===== src/rtl/tdm_pkg.sv =====
// Shared constants, state encoding and counter sizing for the TDM receive path.
package tdm_pkg;

   localparam int unsigned N_CH_DEFAULT = 4;
   localparam int unsigned W_DEFAULT    = 8;

   typedef enum logic {
      HUNT = 1'b0,
      LOCK = 1'b1
   } state_e;

   // Counter width for a 0..n-1 counter, never narrower than one bit.
   function automatic int unsigned cnt_w(input int unsigned n);
      return (n > 2) ? $clog2(n) : 1;
   endfunction

endpackage


===== src/rtl/tdm_slot_shifter.sv =====
// Per-slot MSB-first shifter and bit counter; flags the bit that completes a slot word.
module tdm_slot_shifter
   import tdm_pkg::*;
#(
   parameter int unsigned W = W_DEFAULT
) (
   input  logic         clk,
   input  logic         rst_n,
   input  logic         shift_en,
   input  logic         start,
   input  logic         sdi,
   output logic [W-1:0] word_c,
   output logic         word_done_c,
   output logic         at_bit0_c
);

   localparam int unsigned BW = cnt_w(W);

   // Only W-1 bits are stored: the final bit of a word is taken straight from sdi.
   logic [W-2:0]  shift_q, shift_d;
   logic [BW-1:0] bit_cnt_q, bit_cnt_d;
   logic [BW-1:0] pos;

   always_comb begin
      pos         = start ? '0 : bit_cnt_q;
      word_c      = {shift_q, sdi};
      word_done_c = shift_en && (pos == BW'(W - 1));
      at_bit0_c   = (bit_cnt_q == '0);
      shift_d     = shift_q;
      bit_cnt_d   = bit_cnt_q;
      if (shift_en) begin
         shift_d   = word_c[W-2:0];
         bit_cnt_d = (pos == BW'(W - 1)) ? '0 : pos + BW'(1);
      end
   end

   always_ff @(posedge clk or negedge rst_n) begin
      if (!rst_n) begin
         shift_q   <= '0;
         bit_cnt_q <= '0;
      end else begin
         shift_q   <= shift_d;
         bit_cnt_q <= bit_cnt_d;
      end
   end

endmodule


===== src/rtl/tdm_demux_rx.sv =====
// TDM receive demultiplexer: frame alignment FSM, slot counter, staging bank and
// the parallel output bank that only ever changes by a whole frame.
module tdm_demux_rx
   import tdm_pkg::*;
#(
   parameter int unsigned N_CH = N_CH_DEFAULT,
   parameter int unsigned W    = W_DEFAULT
) (
   input  logic              clk,
   input  logic              rst_n,
   input  logic              bit_en,
   input  logic              sdi,
   input  logic              fsync,
   output logic [N_CH*W-1:0] dout,
   output logic              frame_valid,
   output logic [N_CH-1:0]   ch_valid,
   output logic              locked,
   output logic              sync_err
);

   localparam int unsigned SW = cnt_w(N_CH);

   state_e              state_q, state_d;
   logic [SW-1:0]       slot_q, slot_d;
   logic [W-1:0]        stage_q [N_CH];
   logic [W-1:0]        stage_d [N_CH];
   logic [N_CH*W-1:0]   dout_q, dout_d;
   logic                frame_valid_q, frame_valid_d;
   logic [N_CH-1:0]     ch_valid_q, ch_valid_d;
   logic                locked_q, locked_d;
   logic                sync_err_q, sync_err_d;

   logic                shift_en;
   logic                frame_start;
   logic                word_done;
   logic                at_bit0;
   logic [W-1:0]        word;

   // Expected start of a frame: first bit of slot 0.
   assign frame_start = (slot_q == '0) && at_bit0;

   // A bit is consumed unless it is ignored in HUNT or dropped for a missing fsync.
   assign shift_en = bit_en && ((state_q == HUNT) ? fsync : !(frame_start && !fsync));

   tdm_slot_shifter #(
      .W (W)
   ) u_shifter (
      .clk         (clk),
      .rst_n       (rst_n),
      .shift_en    (shift_en),
      .start       (fsync),
      .sdi         (sdi),
      .word_c      (word),
      .word_done_c (word_done),
      .at_bit0_c   (at_bit0)
   );

   always_comb begin
      state_d       = state_q;
      slot_d        = slot_q;
      stage_d       = stage_q;
      dout_d        = dout_q;
      frame_valid_d = 1'b0;
      ch_valid_d    = '0;
      sync_err_d    = 1'b0;

      if (bit_en) begin
         case (state_q)
            HUNT: begin
               if (fsync) begin
                  state_d = LOCK;
                  slot_d  = '0;
               end
            end
            LOCK: begin
               if (frame_start && !fsync) begin
                  sync_err_d = 1'b1;
                  state_d    = HUNT;
               end else if (fsync) begin
                  // Early marker realigns here; the partial frame never reaches dout.
                  slot_d     = '0;
                  sync_err_d = !frame_start;
               end else if (word_done) begin
                  for (int k = 0; k < N_CH; k++) begin
                     if (SW'(k) == slot_q) begin
                        stage_d[k]    = word;
                        ch_valid_d[k] = 1'b1;
                     end
                  end
                  if (slot_q == SW'(N_CH - 1)) begin
                     slot_d        = '0;
                     frame_valid_d = 1'b1;
                     for (int k = 0; k < N_CH; k++) begin
                        dout_d[k*W +: W] = stage_d[k];
                     end
                  end else begin
                     slot_d = slot_q + SW'(1);
                  end
               end
            end
         endcase
      end

      locked_d = (state_d == LOCK);
   end

   always_ff @(posedge clk or negedge rst_n) begin
      if (!rst_n) begin
         state_q       <= HUNT;
         slot_q        <= '0;
         for (int k = 0; k < N_CH; k++) begin
            stage_q[k] <= '0;
         end
         dout_q        <= '0;
         frame_valid_q <= 1'b0;
         ch_valid_q    <= '0;
         locked_q      <= 1'b0;
         sync_err_q    <= 1'b0;
      end else begin
         state_q       <= state_d;
         slot_q        <= slot_d;
         stage_q       <= stage_d;
         dout_q        <= dout_d;
         frame_valid_q <= frame_valid_d;
         ch_valid_q    <= ch_valid_d;
         locked_q      <= locked_d;
         sync_err_q    <= sync_err_d;
      end
   end

   assign dout        = dout_q;
   assign frame_valid = frame_valid_q;
   assign ch_valid    = ch_valid_q;
   assign locked      = locked_q;
   assign sync_err    = sync_err_q;

endmodule


===== config.mk =====
export PLATFORM = ihp-sg13g2
export DESIGN_NAME = tdm_demux_rx
export DESIGN_NICKNAME = d
export VERILOG_FILES = /design/src/rtl/tdm_pkg.sv /design/src/rtl/tdm_slot_shifter.sv /design/src/rtl/tdm_demux_rx.sv
export SDC_FILE = /design/constraint.sdc
export NUM_CORES = 1
export LEC_CHECK = 0
export BUFFER_PORTS_ARGS = -buffer_cell sg13g2_buf_2
export CAP_MARGIN = 10
export CORE_UTILIZATION = 59
export DETAILED_ROUTE_END_ITERATION = 8
export PLACE_DENSITY = 0.95
export SETUP_SLACK_MARGIN = 0.4
export SLEW_MARGIN = 25
export SYNTH_ARGS = -nofsm -noshare
export SYNTH_HDL_FRONTEND = slang
export SYNTH_SLANG_ARGS = --single-unit

===== constraint.sdc =====
create_clock -name clk -period 2.3 [get_ports clk]
set_input_delay 0.23 -clock clk [delete_from_list [all_inputs] [get_ports clk]]
set_output_delay 0.23 -clock clk [all_outputs]
set_load 0.01 [all_outputs]

# After elaboration in Yosys (flattened, before gate mapping)
# Index checks and enable logic that the tools add are counted.
# W data, S select, Z words.
[totals]
regBits = 83
latch_bits = 0
mem_bits_rw = 0
mem_bits_ro = 0
input_bits = 5
output_inout_bits = 39
memories = 0
[classes]
n_addsub = 2
mul = 0
n_div = 0
magnitude_cmp = 0
n_eq_ne = 8
n_shift = 0
muxes = 36
bitwise = 3
n_reduce_logical = 12
[op_table]
columns = ["operator", "n"]
rows = [
  ["$mux W8", 4],
  ["$mux W4", 5],
  ["$mux W1", 18],
  ["$mux W2", 5],
  ["$mux W3", 2],
  ["$reduce_and A6 Y1", 1],
  ["$reduce_and A5 Y1", 1],
  ["$eq A2 B2 Y1 const A", 2],
  ["$logic_and A1 B1 Y1", 4],
  ["$ne A2 B2 Y1 const B", 2],
  ["$pmux W2 S2", 1],
  ["$reduce_and A4 Y1", 1],
  ["$add A3 B1 Y3 const B", 1],
  ["$eq A3 B3 Y1 const B", 1],
  ["$logic_not A1 Y1", 3],
  ["$logic_not A3 Y1", 1],
  ["$ne A3 B2 Y1 const B", 1],
  ["$not A1 Y1", 3],
  ["$add A2 B1 Y2 const B", 1],
  ["$eq A1 B2 Y1 const A", 1],
  ["$eq A2 B2 Y1 const B", 1],
  ["$logic_not A2 Y1", 1],
  ["$pmux W1 S2", 1],
]

# Depth between registers and ports, before layout
# Gate-level depths: netlist (run 1).
[logic_depth]
word_depth = 12
mapped_depth = 6
depth_no_buf = 4

# Cells and area by module
# Synthesis (run 1) repeated with hierarchy kept, for this count alone.
[unflattened]
hier_cells = 193
hier_area_um2 = 5474.0
[modules_own_cells]
columns = ["mod", "instances", "cells_per_inst", "area_each_um2"]
rows = [
  ["tdm_demux_rx", 1, 159, 4701.1],
  ["tdm_slot_shifter", 1, 34, 772.9],
]

# Worst setup path before layout (run 1)
# No wires, ideal clock.
[synth_timing]
path_type = "input port to flip-flop"
startpoint = "input fsync"
endpoint = "register dout_q[10] (netlist: dout[10])"
setup_time_ps = 122
t_arrival_ps = 1125
required_ps = 2178
slack_ps = 1053
stages = 6
path_buffers = 2
path_cell_list = "buf_8 nand3b_1 or2_1 nor3_2 buf_8 mux2_1"
[synth_via]
elab_chain_len = 7
elab_cells_between_ends = 11
classes_between = "eq/ne: 1; mux: 2; bitwise: 2; reduce/logical: 6"
[synth_lines]
columns = ["item", "line", "source"]
rows = [
  ["from (decl)", "tdm_demux_rx.sv:13", "input logic fsync,"],
  ["$logic_not A1 Y1", "tdm_demux_rx.sv:43, tdm_demux_rx.sv:76", ""],
  ["$logic_and A1 B1 Y1", "tdm_demux_rx.sv:43, tdm_demux_rx.sv:76", ""],
  ["$logic_not A1 Y1", "tdm_demux_rx.sv:43", "assign shift_en = bit_en && ((state_q == HUNT) ? fsync : !(frame_start && !fsync));"],
  ["$mux W1", "tdm_demux_rx.sv:43", ""],
  ["$logic_and A1 B1 Y1", "tdm_demux_rx.sv:43", ""],
  ["$logic_and A1 B1 Y1", "tdm_slot_shifter.sv:27", "word_done_c = shift_en && (pos == BW'(W - 1));"],
  ["$reduce_and A6 Y1 (no source line) (*)", "-", ""],
  ["to (signal assigned)", "tdm_demux_rx.sv:123", "dout_q <= dout_d;"],
  ["to (decl)", "tdm_demux_rx.sv:27", "logic [N_CH*W-1:0] dout_q, dout_d;"],
]
# Every way passes the cells marked *; elsewhere a longest branch is shown, timed or not.
# A chain may end at the register's enable or synchronous reset.

==> load_flow_metrics.sql, run 1 <==
INSERT INTO impl_metrics (metric_group, metric, value, unit) VALUES
('outcome', 'run_status', 'finished with violations', ''),
('outcome', 'failing_checks', 'max-fanout violations', ''),
('sta', 'slew_headroom', '0.7532', ''),
('synth', 'yosys.cell_count.top_type', 'sg13g2_dfrbpq_1', ''),
('floorplan', 'well_tap_count', '0', ''),
('global_route', 'grt_usage', '0.06905', ''),
('critical_path', 'cp_top_family', 'simple AND/OR/NAND/NOR gates', ''),
('clocking', 'clock_path_buffers', '2', ''),
('route', 'routed-wl-metal4', '66', 'um'),
('pwr', 'sw_frac_of_total', '0.1715', ''),
('route', 'detail_route.drc_violations', '0', ''),
('route', 'antenna_violating_nets_post_route', '0', ''),
('finish', 'layout.cells.non_filler', '263', ''),
('sta', 'min_cycle_time_layout', '1607', 'ps'),
('synth', 'post_synth.cell_area_avg', '28.72', 'um2'),
('pwr', 'total_switching_power', '0.0005397', 'W'),
('finish', 'layout.core_utilization', '0.7160', ''),
('finish', 'layout-drive-gt1-share', '0.2433', ''),
('sta', 'fin_hold_ws', '128.0', 'ps'),
('sta', 'setup_viol', '0', ''),
('critical_path', 'cp.buffers_inverters', '1', ''),
('run', 'cap_violations', '0', ''),
('synth', 'yosys.area.top_type', 'sg13g2_dfrbpq_1', ''),
('synth', 'yosys_warnings', '1', ''),
('route', 'drt_pass1_iterations', '4', ''),
('floorplan', 'core.rowCount', '24', ''),
('pwr', 'static_leakage', '197.7', 'nW'),
('global_route', 'grt_remaining_overflow', '0', ''),
('synth', 'dominantRegCellSynth', 'sg13g2_dfrbpq_1', ''),
('global_route', 'initial_antenna_violation_count', '0', ''),
('clocking', 'post_cts.resized_instances', '0', ''),
('sta', 'report.final.slew_viol_count', '0', ''),
('clocking', 'htreeDepth', '4', ''),
('finish', 'layout.area.seq', '3625', 'um2'),
('sta', 'clock.fmax', '622.2', 'MHz'),
('synth', 'mappedNetlistNets', '189', ''),
('critical_path', 'timing.critical_path.slowest_cell_delay', '540', 'ps'),
('worst_hold_path', 'hp-class', 'input port to asynchronous set/reset pin', ''),
('synth', 'ys_seq_area_frac', '0.6859', ''),
('place', 'gp_routability_congestion', '0.4947', ''),
('floorplan', 'coreArea', '8535', 'um2'),
('finish', 'nets', '264', ''),
('finish', 'layout-area-overhead-vs-synth', '15.62', '%'),
('sta', 'pins_over_their_fanout_limit', '1', ''),
('route', 'avgRoutedWirePerCell', '30.48', 'um'),
('sta', 'finalSetupTns', '0', 'ps'),
('synth', 'synth_simple_gate_area_share', '0.03639', ''),
('critical_path', 'worst_ep_arrival_time', '1820', 'ps'),
('sta', 'grt_setup_unrepaired', 'no', ''),
('synth', 'yosys-top-cells-count', '74 x sg13g2_dfrbpq_1, 63 x sg13g2_mux2_1, 6 x sg13g2_o21ai_1', ''),
('critical_path', 'critical_path_cell_with_the_highest_stage_delay', 'sg13g2_nor4_1', ''),
('sta', 'tightestPinTransition', '618.8', 'ps'),
('synth', 'yosys-top-cells-area', 'sg13g2_dfrbpq_1 69%, sg13g2_mux2_1 22%, sg13g2_buf_8 2.2%', ''),
('synth', 'share_of_synthesized_area_spent_on_multiplexers', '0.2200', ''),
('synth', 'synth-seq-cells', '74', ''),
('global_route', 'grt_max_degree', '17', ''),
('pwr', 'power.density_cell_area', '514.9', 'nW/um2'),
('pwr', 'power_frac_clock', '0.272', ''),
('route', 'route.layer.metal2.wl', '4597', 'um'),
('route', 'postRouteWirelength', '8017', 'um'),
('synth', 'post_synthesis_cells', '184', ''),
('global_route', 'first_pass_grt_wire_length', '12530', 'um'),
('route', 'post_drt_via_cell_ratio', '6.224', ''),
('pwr', 'finalPower', '0.003147', 'W'),
('floorplan', 'floorplan.die_area', '16810', 'um2'),
('critical_path', 'reg2reg_slack', '690', 'ps'),
('clocking', 'cts_num_sinks', '74', ''),
('floorplan', 'die_height', '129.6', 'um'),
('finish', 'n_fill_cell', '340', ''),
('route', 'maxUsedRoutingLayer', 'Metal4', ''),
('floorplan', 'initial_core_utilization', '0.6193', '');
## final timing paths
path / startpoint / to / cells past startpoint
worst max-delay path: locked$_DFFE_PN0P_ / stage_q[8]$_DFFE_PN0P_ / 4
worst min-delay path: rst_n / dout[2]$_DFFE_PN0P_ / 1
worst max register to register: locked$_DFFE_PN0P_ / stage_q[8]$_DFFE_PN0P_ / 4
worst min register to register: dout[0]$_DFFE_PN0P_ / dout[0]$_DFFE_PN0P_ / 1
max in group asynchronous: rst_n / dout[22]$_DFFE_PN0P_ / 4
min in group clk: sdi / dout[24]$_DFFE_PN0P_ / 2
## state kept, by name (all words and copies together) (netlist names)
name,flops
sync_err,1
locked,1
u_shifter.shift_q,7
slot_q,2
u_shifter.bit_cnt_q,3
ch_valid,4
stage_q,24
dout,32
## kinds of logic (layout without fill, tap and decap cells)
| kind of cell | count (synthesis) | after routing |
|---|---|---|
| AND/OR/NAND/NOR | 20 | 20 |
| AO/OA/AOI/OAI | 12 | 12 |
| flip-flops | 74 | 74 |
| multiplexers | 64 | 64 |
| buffers and inverters | 13 | 92 |
| XOR/XNOR | 1 | 1 |
## layout make-up
class / count / share of cell area
multi-input cells: 97 / 0.2438
clock inverters: 6 / 0.005344
inverters: 4 / 0.003563
clock buffers: 17 / 0.06413
repair buffers: 65 / 0.08996
flip-flops and latches: 74 / 0.5932
## placed cells by master, fill, tap and decap left out
cell type	n
sg13g2_nor3_1	3
sg13g2_mux2_2	1
sg13g2_mux2_1	63
sg13g2_xnor2_1	1
sg13g2_a21oi_1	3
sg13g2_a21oi_2	1
sg13g2_dfrbpq_1	74
sg13g2_o21ai_1	6
sg13g2_nor3_2	1
sg13g2_or2_1	2
sg13g2_nor4_1	3
sg13g2_nand3_1	2
sg13g2_a22oi_1	1
sg13g2_nand3b_1	1
sg13g2_buf_2	43
sg13g2_nor2_1	2
sg13g2_nand2b_1	2
sg13g2_buf_8	16
sg13g2_buf_4	1
sg13g2_nand2_1	2
sg13g2_inv_1	10
sg13g2_a21o_1	1
sg13g2_nor2b_1	1
sg13g2_buf_1	22
sg13g2_or2_2	1
## per-stage QoR
stage | setup WS (ps) | area, um2
floorplan | 1053 | 5285
global placement | 704.4 | 5686
detailed placement | 628.4 | 5686
CTS | 701.1 | 6111
global route | 550.4 | 6111
finish | 692.9 | 6111
## per-layer routing
layer | vias up | track usage
Metal1 | 874 | -
Metal2 | 745 | 0.1817
Metal3 | 18 | 0.1044
Metal4 | 0 | 0
Metal5 | - | 0
## power by group through the flow
stage	Combinational, W	Sequential [W]	Clock, W
after detailed placement	0.000206	0.00210	0
final	0.000207	0.00208	0.000856
after floorplan	0.000144	0.00205	0
after CTS	0.000207	0.00208	0.000871
after global placement	0.000191	0.00209	0
after global routing	0.000226	0.00210	0.000921
Power figures use the tool's default switching activity.
==> run 2, diff against run 1 <==
Settings changed: CORE_UTILIZATION 59 to 49, PLACE_DENSITY 0.95 to 0.86.
Clock period 2.3 ns to 1.36 ns, I/O delays scaled along.
==> load_flow_metrics.sql, run 2 (synthesis results as in run 1) <==
INSERT INTO impl_metrics (metric_group, metric, value, unit) VALUES
('floorplan', 'core.rowCount', '27', ''),
('clocking', 'clk-insertion-delay-late', '330', 'ps'),
('outcome', 'failing_checks', 'max-fanout violations', ''),
('route', 'routed-wl-metal4', '102', 'um'),
('sta', 'timing.final.hold_violations', '0', ''),
('place', 'place_ws', '63.44', 'ps'),
('floorplan', 'coreArea', '10530', 'um2'),
('sta', 'finalSetupTns', '0', 'ps'),
('sta', 'pins_over_their_fanout_limit', '1', ''),
('sta', 'slew_headroom', '0.9049', ''),
('worst_hold_path', 'hp-class', 'input port to flip-flop', ''),
('critical_path', 'timing.critical_path.slowest_cell_delay', '190', 'ps'),
('pwr', 'power.density_cell_area', '827.9', 'nW/um2'),
('sta', 'min_cycle_time_layout', '1103', 'ps'),
('sta', 'tightestPinTransition', '238.4', 'ps'),
('global_route', 'grt_remaining_overflow', '0', ''),
('pwr', 'static_leakage', '301.1', 'nW'),
('clocking', 'numCtsBuffers', '17', ''),
('finish', 'n_fill_cell', '467', ''),
('finish', 'layout-area-overhead-vs-synth', '26.06', '%'),
('route', 'post_drt_via_cell_ratio', '6.014', ''),
('route', 'avgRoutedWirePerCell', '29.39', 'um'),
('finish', 'final_cell_mix', '69 x sg13g2_dfrbpq_1, 63 x sg13g2_mux2_1, 54 x sg13g2_buf_2', ''),
('clocking', 'cts_num_sinks', '74', ''),
('route', 'postRouteWirelength', '8671', 'um'),
('sta', 'fin_hold_ws', '38.80', 'ps'),
('finish', 'nets', '287', ''),
('floorplan', 'well_tap_count', '0', ''),
('sta', 'final_critical_path_setup_slack', '257.2', 'ps'),
('floorplan', 'floorplan.die_area', '19280', 'um2'),
('place', 'gp_routability_congestion', '0.4702', ''),
('clocking', 'htreeDepth', '4', ''),
('global_route', 'first_pass_grt_wire_length', '13510', 'um'),
('critical_path', 'critical_path.endpoint_type', 'flip-flop', ''),
('global_route', 'grt_usage', '0.06375', ''),
('critical_path', 'crit_required', '1570', 'ps'),
('floorplan', 'pin_count', '44', ''),
('finish', 'antenna_cells', '0', ''),
('global_route', 'grt_max_degree', '17', ''),
('sta', 'grt_setup_unrepaired', 'yes', ''),
('clocking', 'clock_path_buffers', '2', ''),
('route', 'drt_pass1_iterations', '4', ''),
('sta', 'report.final.slew_viol_count', '0', ''),
('place', 'place.port_buffers', '43', ''),
('route', 'detail_route.drc_violations', '0', ''),
('finish', 'layout.cells.non_filler', '295', ''),
('global_route', 'grt_pass1_vias', '1939', ''),
('place', 'post_dp_cell_area', '5753', 'um2'),
('run', 'cap_violations', '0', ''),
('critical_path', 'cp_max_fo', '3', ''),
('finish', 'final_area', '6662', 'um2'),
('sta', 'fin_crit_sh', '0.8109', ''),
('clocking', 'cts_root_buffer', 'sg13g2_buf_4', ''),
('floorplan', 'die_height', '138.9', 'um'),
('pwr', 'ir_worst_vdd', '0.004833', 'V'),
('finish', 'final_common_cell', 'sg13g2_dfrbpq_1', ''),
('place', 'numPlacedInstances', '243', ''),
('sta', 'finalClockSkew', '10.68', 'ps'),
('place', 'hpwlAfterDp', '5749', 'um'),
('route', 'antenna_violating_nets_post_route', '0', ''),
('critical_path', 'crit_path_cell_trace', 'nand3b_1 -> buf_2 -> buf_1 -> nor4_2 -> buf_2 -> mux2_1', ''),
('route', 'num_vias', '1774', ''),
('global_route', 'initial_antenna_violation_count', '0', ''),
('route', 'violation_count_after_the_first_detailed_routing_iteration', '93', ''),
('clocking', 'clock_tree_from_tritoncts', 'done', ''),
('sta', 'setup_viol', '0', ''),
('route', 'route.layer.metal2.wl', '4844', 'um'),
('outcome', 'run_status', 'finished with violations', ''),
('critical_path', 'worstSetupStartpointType', 'flip-flop', ''),
('finish', 'largest_reg_flops', '32', ''),
('route', 'wl_metal3', '3724', 'um'),
('critical_path', 'critical_path_cell_with_the_highest_stage_delay', 'sg13g2_dfrbpq_2', ''),
('clocking', 'clk_pin_slew_worst_paths', '30', 'ps'),
('critical_path', 'timing.critical_path.mode_cell', 'sg13g2_buf_2', ''),
('floorplan', 'chipWidth', '138.9', 'um'),
('sta', 'clock.fmax', '906.8', 'MHz'),
('critical_path', 'worst_ep_arrival_time', '1310', 'ps'),
('finish', 'layout-drive-gt1-share', '0.3322', ''),
('floorplan', 'initial_core_utilization', '0.5018', ''),
('critical_path', 'criticalPathCategory', 'flip-flop to flip-flop', '');
==> run 2: changes by cell type in the layout (fill, tap and decap cells not counted), sizes merged <==
cell | previous run | this run
buf | 82 | 114
==> run 2: layout make-up <==
cell class / count / area [um2] / area share
Inverter: 4 / 21.77 / 0.003268
Clock inverter: 6 / 32.66 / 0.004902
Multi-Input combinational cell: 97 / 1533 / 0.2301
Clock buffer: 26 / 457.2 / 0.06863
Sequential cell: 74 / 3634 / 0.5455
Timing Repair Buffer: 88 / 983.4 / 0.1476
==> run 2: report_power, final <==
part	internal [W]	switching (W)	total, W
Sequential	0.00333	0.000173	0.00350
Clock	0.000973	0.000588	0.00156
Combinational	0.000248	0.000208	0.000456
==> run 2: layer usage <==
metal,global-route usage,vias to the layer above,part of all wire
Metal1,-,924,-
Metal2,0.1617,829,0.56
Metal3,0.09989,21,0.43
Metal4,0.001210,0,0.012
Metal5,0,-,0
==> run 2: critical path, delay by kind of cell, from the launching register on <==
family	cells	cell delay, ps
buffers and inverters	3	350
and+or+nand+nor	2	280
DFF	1	190
muxes	1	160
==> run 2: final timing paths <==
path | from | end | slack [ps] | depth (start not counted)
worst max-delay path | u_shifter.bit_cnt_q[2]$_DFFE_PN0P_ | stage_q[8]$_DFFE_PN0P_ | 260 | 6
worst min-delay path | sdi | stage_q[8]$_DFFE_PN0P_ | 40 | 2
worst max register to register | u_shifter.bit_cnt_q[2]$_DFFE_PN0P_ | stage_q[8]$_DFFE_PN0P_ | 260 | 6
worst min register to register | stage_q[20]$_DFFE_PN0P_ | dout[12]$_DFFE_PN0P_ | 310 | 1
max in group asynchronous | rst_n | dout[23]$_DFFE_PN0P_ | 850 | 3
min in group asynchronous | rst_n | u_shifter.bit_cnt_q[0]$_DFFE_PN0P_ | 60 | 1
==> run 2: repair_timing <==
action | CTS | global route
setup buffers | 13 | 7
resized for setup | 26 | 14
pin swaps | 5 | 4
setup endpoints to repair | 68 | 71
hold buffers | 0 | 0
hold endpoints to repair | 0 | 0
==> run 2: metrics by stage <==
step,power (W),util
after floorplan,0.003725,-
final,0.005516,0.6326
after global routing,0.005690,0.6326
after detailed placement,0.003896,0.5463
after CTS,0.005488,0.6200
after global placement,0.003866,0.5463
==> run 3, diff against run 2 <==
Clock period 1.36 ns to 0.9 ns, I/O delays scaled along.
==> load_flow_metrics.sql, run 3 (synthesis results as in run 1) <==
INSERT INTO impl_metrics (metric_group, metric, value, unit) VALUES
('sta', 'finalClockSkew', '7.628', 'ps'),
('critical_path', 'cp.buffers_inverters', '2', ''),
('sta', 'timing.final.hold_violations', '0', ''),
('critical_path', 'r2r.worst_path.cells', '6', ''),
('sta', 'clock.fmax', '924.8', 'MHz'),
('floorplan', 'die_height', '138.9', 'um'),
('pwr', 'sw_frac_of_total', '0.1815', ''),
('place', 'place.port_buffers', '43', ''),
('global_route', 'grt_pass1_vias', '2064', ''),
('clocking', 'clk_pin_slew_worst_paths', '30', 'ps'),
('floorplan', 'initial_core_utilization', '0.5018', ''),
('floorplan', 'well_tap_count', '0', ''),
('critical_path', 'crit_path_cell_trace', 'nand3_1 -> or2_1 -> nor3_2 -> buf_8 -> buf_16 -> mux2_1', ''),
('pwr', 'internal-power', '0.006984', 'W'),
('sta', 'pins_over_their_fanout_limit', '1', ''),
('clocking', 'cts_num_sinks', '74', ''),
('sta', 'fin_hold_ws', '82.38', 'ps'),
('sta', 'final_critical_path_setup_slack', '-181.3', 'ps'),
('route', 'avgRoutedWirePerCell', '27.98', 'um'),
('route', 'detail_route.drc_violations', '0', ''),
('floorplan', 'pin_count', '44', ''),
('finish', 'layout-area-overhead-vs-synth', '37.62', '%'),
('sta', 'min_cycle_time_layout', '1081', 'ps'),
('critical_path', 'cp_max_fo', '7', ''),
('sta', 'setup_viol', '71', ''),
('global_route', 'grt_remaining_overflow', '0', ''),
('critical_path', 'criticalPathCategory', 'flip-flop to flip-flop', ''),
('pwr', 'sequential_share_of_power', '0.619', ''),
('sta', 'grt_setup_unrepaired', 'yes', ''),
('floorplan', 'chipWidth', '138.9', 'um'),
('finish', 'layout.core_utilization', '0.6906', ''),
('finish', 'antenna_cells', '0', ''),
('global_route', 'initial_antenna_violation_count', '0', ''),
('critical_path', 'critical_path_cell_with_the_highest_stage_delay', 'sg13g2_dfrbpq_2', ''),
('critical_path', 'crit_required', '1120', 'ps'),
('finish', 'layout.area.seq', '3649', 'um2'),
('route', 'num_vias', '1911', ''),
('clocking', 'clk-insertion-delay-late', '340', 'ps'),
('pwr', 'static_leakage', '275.5', 'nW'),
('clocking', 'cts_root_buffer', 'sg13g2_buf_4', ''),
('clocking', 'clock_tree_from_tritoncts', 'done', ''),
('critical_path', 'cp_num_cells', '6', ''),
('clocking', 'clock_path_buffers', '2', ''),
('floorplan', 'core.rowCount', '27', ''),
('finish', 'layout-drive-gt1-share', '0.3509', ''),
('finish', 'final_common_cell', 'sg13g2_buf_1', ''),
('floorplan', 'floorplan.die_area', '19280', 'um2'),
('critical_path', 'worst_ep_arrival_time', '1300', 'ps'),
('route', 'postRouteWirelength', '9568', 'um'),
('outcome', 'failing_checks', 'max-fanout violations, negative setup slack', ''),
('critical_path', 'cp_top_family', 'simple AND/OR/NAND/NOR gates', ''),
('finish', 'final_cell_mix', '66 x sg13g2_buf_1, 63 x sg13g2_mux2_1, 61 x sg13g2_dfrbpq_1', ''),
('global_route', 'grt_max_degree', '17', ''),
('finish', 'multi_input_area', '1555', 'um2'),
('outcome', 'run_status', 'finished with violations', ''),
('route', 'drt_pass1_iterations', '4', ''),
('route', 'antenna_violating_nets_post_route', '0', ''),
('critical_path', 'worstSetupStartpointType', 'flip-flop', ''),
('clocking', 'numCtsBuffers', '17', ''),
('global_route', 'first_pass_grt_wire_length', '14690', 'um'),
('pwr', 'total_switching_power', '0.001549', 'W'),
('pwr', 'p_comb_frac', '0.100', ''),
('worst_hold_path', 'hp-class', 'input port to asynchronous set/reset pin', ''),
('route', 'violation_count_after_the_first_detailed_routing_iteration', '116', ''),
('sta', 'tightestPinTransition', '196.8', 'ps'),
('critical_path', 'critical_path.endpoint_type', 'flip-flop', ''),
('place', 'hpwlAfterDp', '6058', 'um'),
('place', 'gp_routability_congestion', '0.4781', ''),
('sta', 'slew_headroom', '0.9215', ''),
('clocking', 'htreeDepth', '4', ''),
('route', 'post_drt_via_cell_ratio', '5.588', ''),
('critical_path', 'timing.critical_path.slowest_cell_delay', '190', 'ps'),
('pwr', 'ir_worst_vdd', '0.006217', 'V'),
('finish', 'nets', '334', ''),
('finish', 'n_fill_cell', '428', ''),
('finish', 'largest_reg_flops', '32', ''),
('run', 'cap_violations', '0', ''),
('floorplan', 'coreArea', '10530', 'um2'),
('global_route', 'grt_usage', '0.07048', ''),
('sta', 'fin_crit_sh', '1.201', ''),
('sta', 'report.final.slew_viol_count', '0', ''),
('pwr', 'power.density_cell_area', '1173', 'nW/um2'),
('pwr', 'power_frac_clock', '0.281', '');
[run 3: cell count changes in the layout (fill, tap and decap cells not counted), moves of 2 or more]
cell / delta
sg13g2_a21oi_2: +2
sg13g2_a21oi_1: -2
sg13g2_buf_4: +2
sg13g2_dfrbpq_2: +8
sg13g2_buf_8: +11
sg13g2_buf_1: +36
sg13g2_dfrbpq_1: -8
sg13g2_buf_2: -4
[run 3: worst paths after layout]
kind | from | end | slack (ps)
setup reg to reg | u_shifter.bit_cnt_q[0]$_DFFE_PN0P_ | dout[18]$_DFFE_PN0P_ | -180
hold reg to reg | stage_q[15]$_DFFE_PN0P_ | dout[23]$_DFFE_PN0P_ | 320
hold / removal | rst_n | u_shifter.shift_q[5]$_DFFE_PN0P_ | 80
min in group clk | bit_en | sync_err$_DFF_PN0_ | 90
setup / recovery | u_shifter.bit_cnt_q[0]$_DFFE_PN0P_ | dout[18]$_DFFE_PN0P_ | -180
max in group asynchronous | rst_n | dout[6]$_DFFE_PN0P_ | 580
[run 3: power groups by stage]
stage                     combinational, W  clock, W  sequential, W
final                             0.000855   0.00239        0.00528
after global routing              0.000929   0.00257        0.00533
after CTS                         0.000756   0.00239        0.00527
after detailed placement          0.000690         0        0.00532
after global placement            0.000653         0        0.00530
after floorplan                   0.000381         0        0.00526
[run 3: repair_timing]
action,in CTS,in global routing
pin swaps,5,4
endpoints found under the setup margin,113,113
hold buffers,1,0
setup buffers,35,11
gates resized for setup,31,22
hold endpoints to repair,3,0
[run 3: area by class of cell]
cell class / instances / area share
Sequential cell: 74 / 0.5016
Timing Repair Buffer: 135 / 0.2143
Multi-Input combinational cell: 97 / 0.2138
Clock buffer: 26 / 0.06286
Clock inverter: 6 / 0.004490
Inverter: 4 / 0.002993
[run 3: metal layers]
layer / global-route usage / up-vias / wire [um]
Metal5: 0 / - / 0
Metal4: 0 / 0 / 210
Metal3: 0.09934 / 32 / 3791
Metal2: 0.1948 / 865 / 5567
Metal1: - / 1014 / -
[run 3: metrics by stage]
step,power (W),TNS (ps),worst slack (ps),instance area (um2),instances
after CTS,0.008416,-8761,-167.6,7045,331
after detailed placement,0.006008,-10450,-272.3,5997,263
after global placement,0.005954,-9254,-256.8,5997,263
after floorplan,0.005645,-11870,-299.8,5311,184
after global routing,0.008831,-14180,-250.5,7274,342
final,0.008533,-9641,-181.3,7274,342
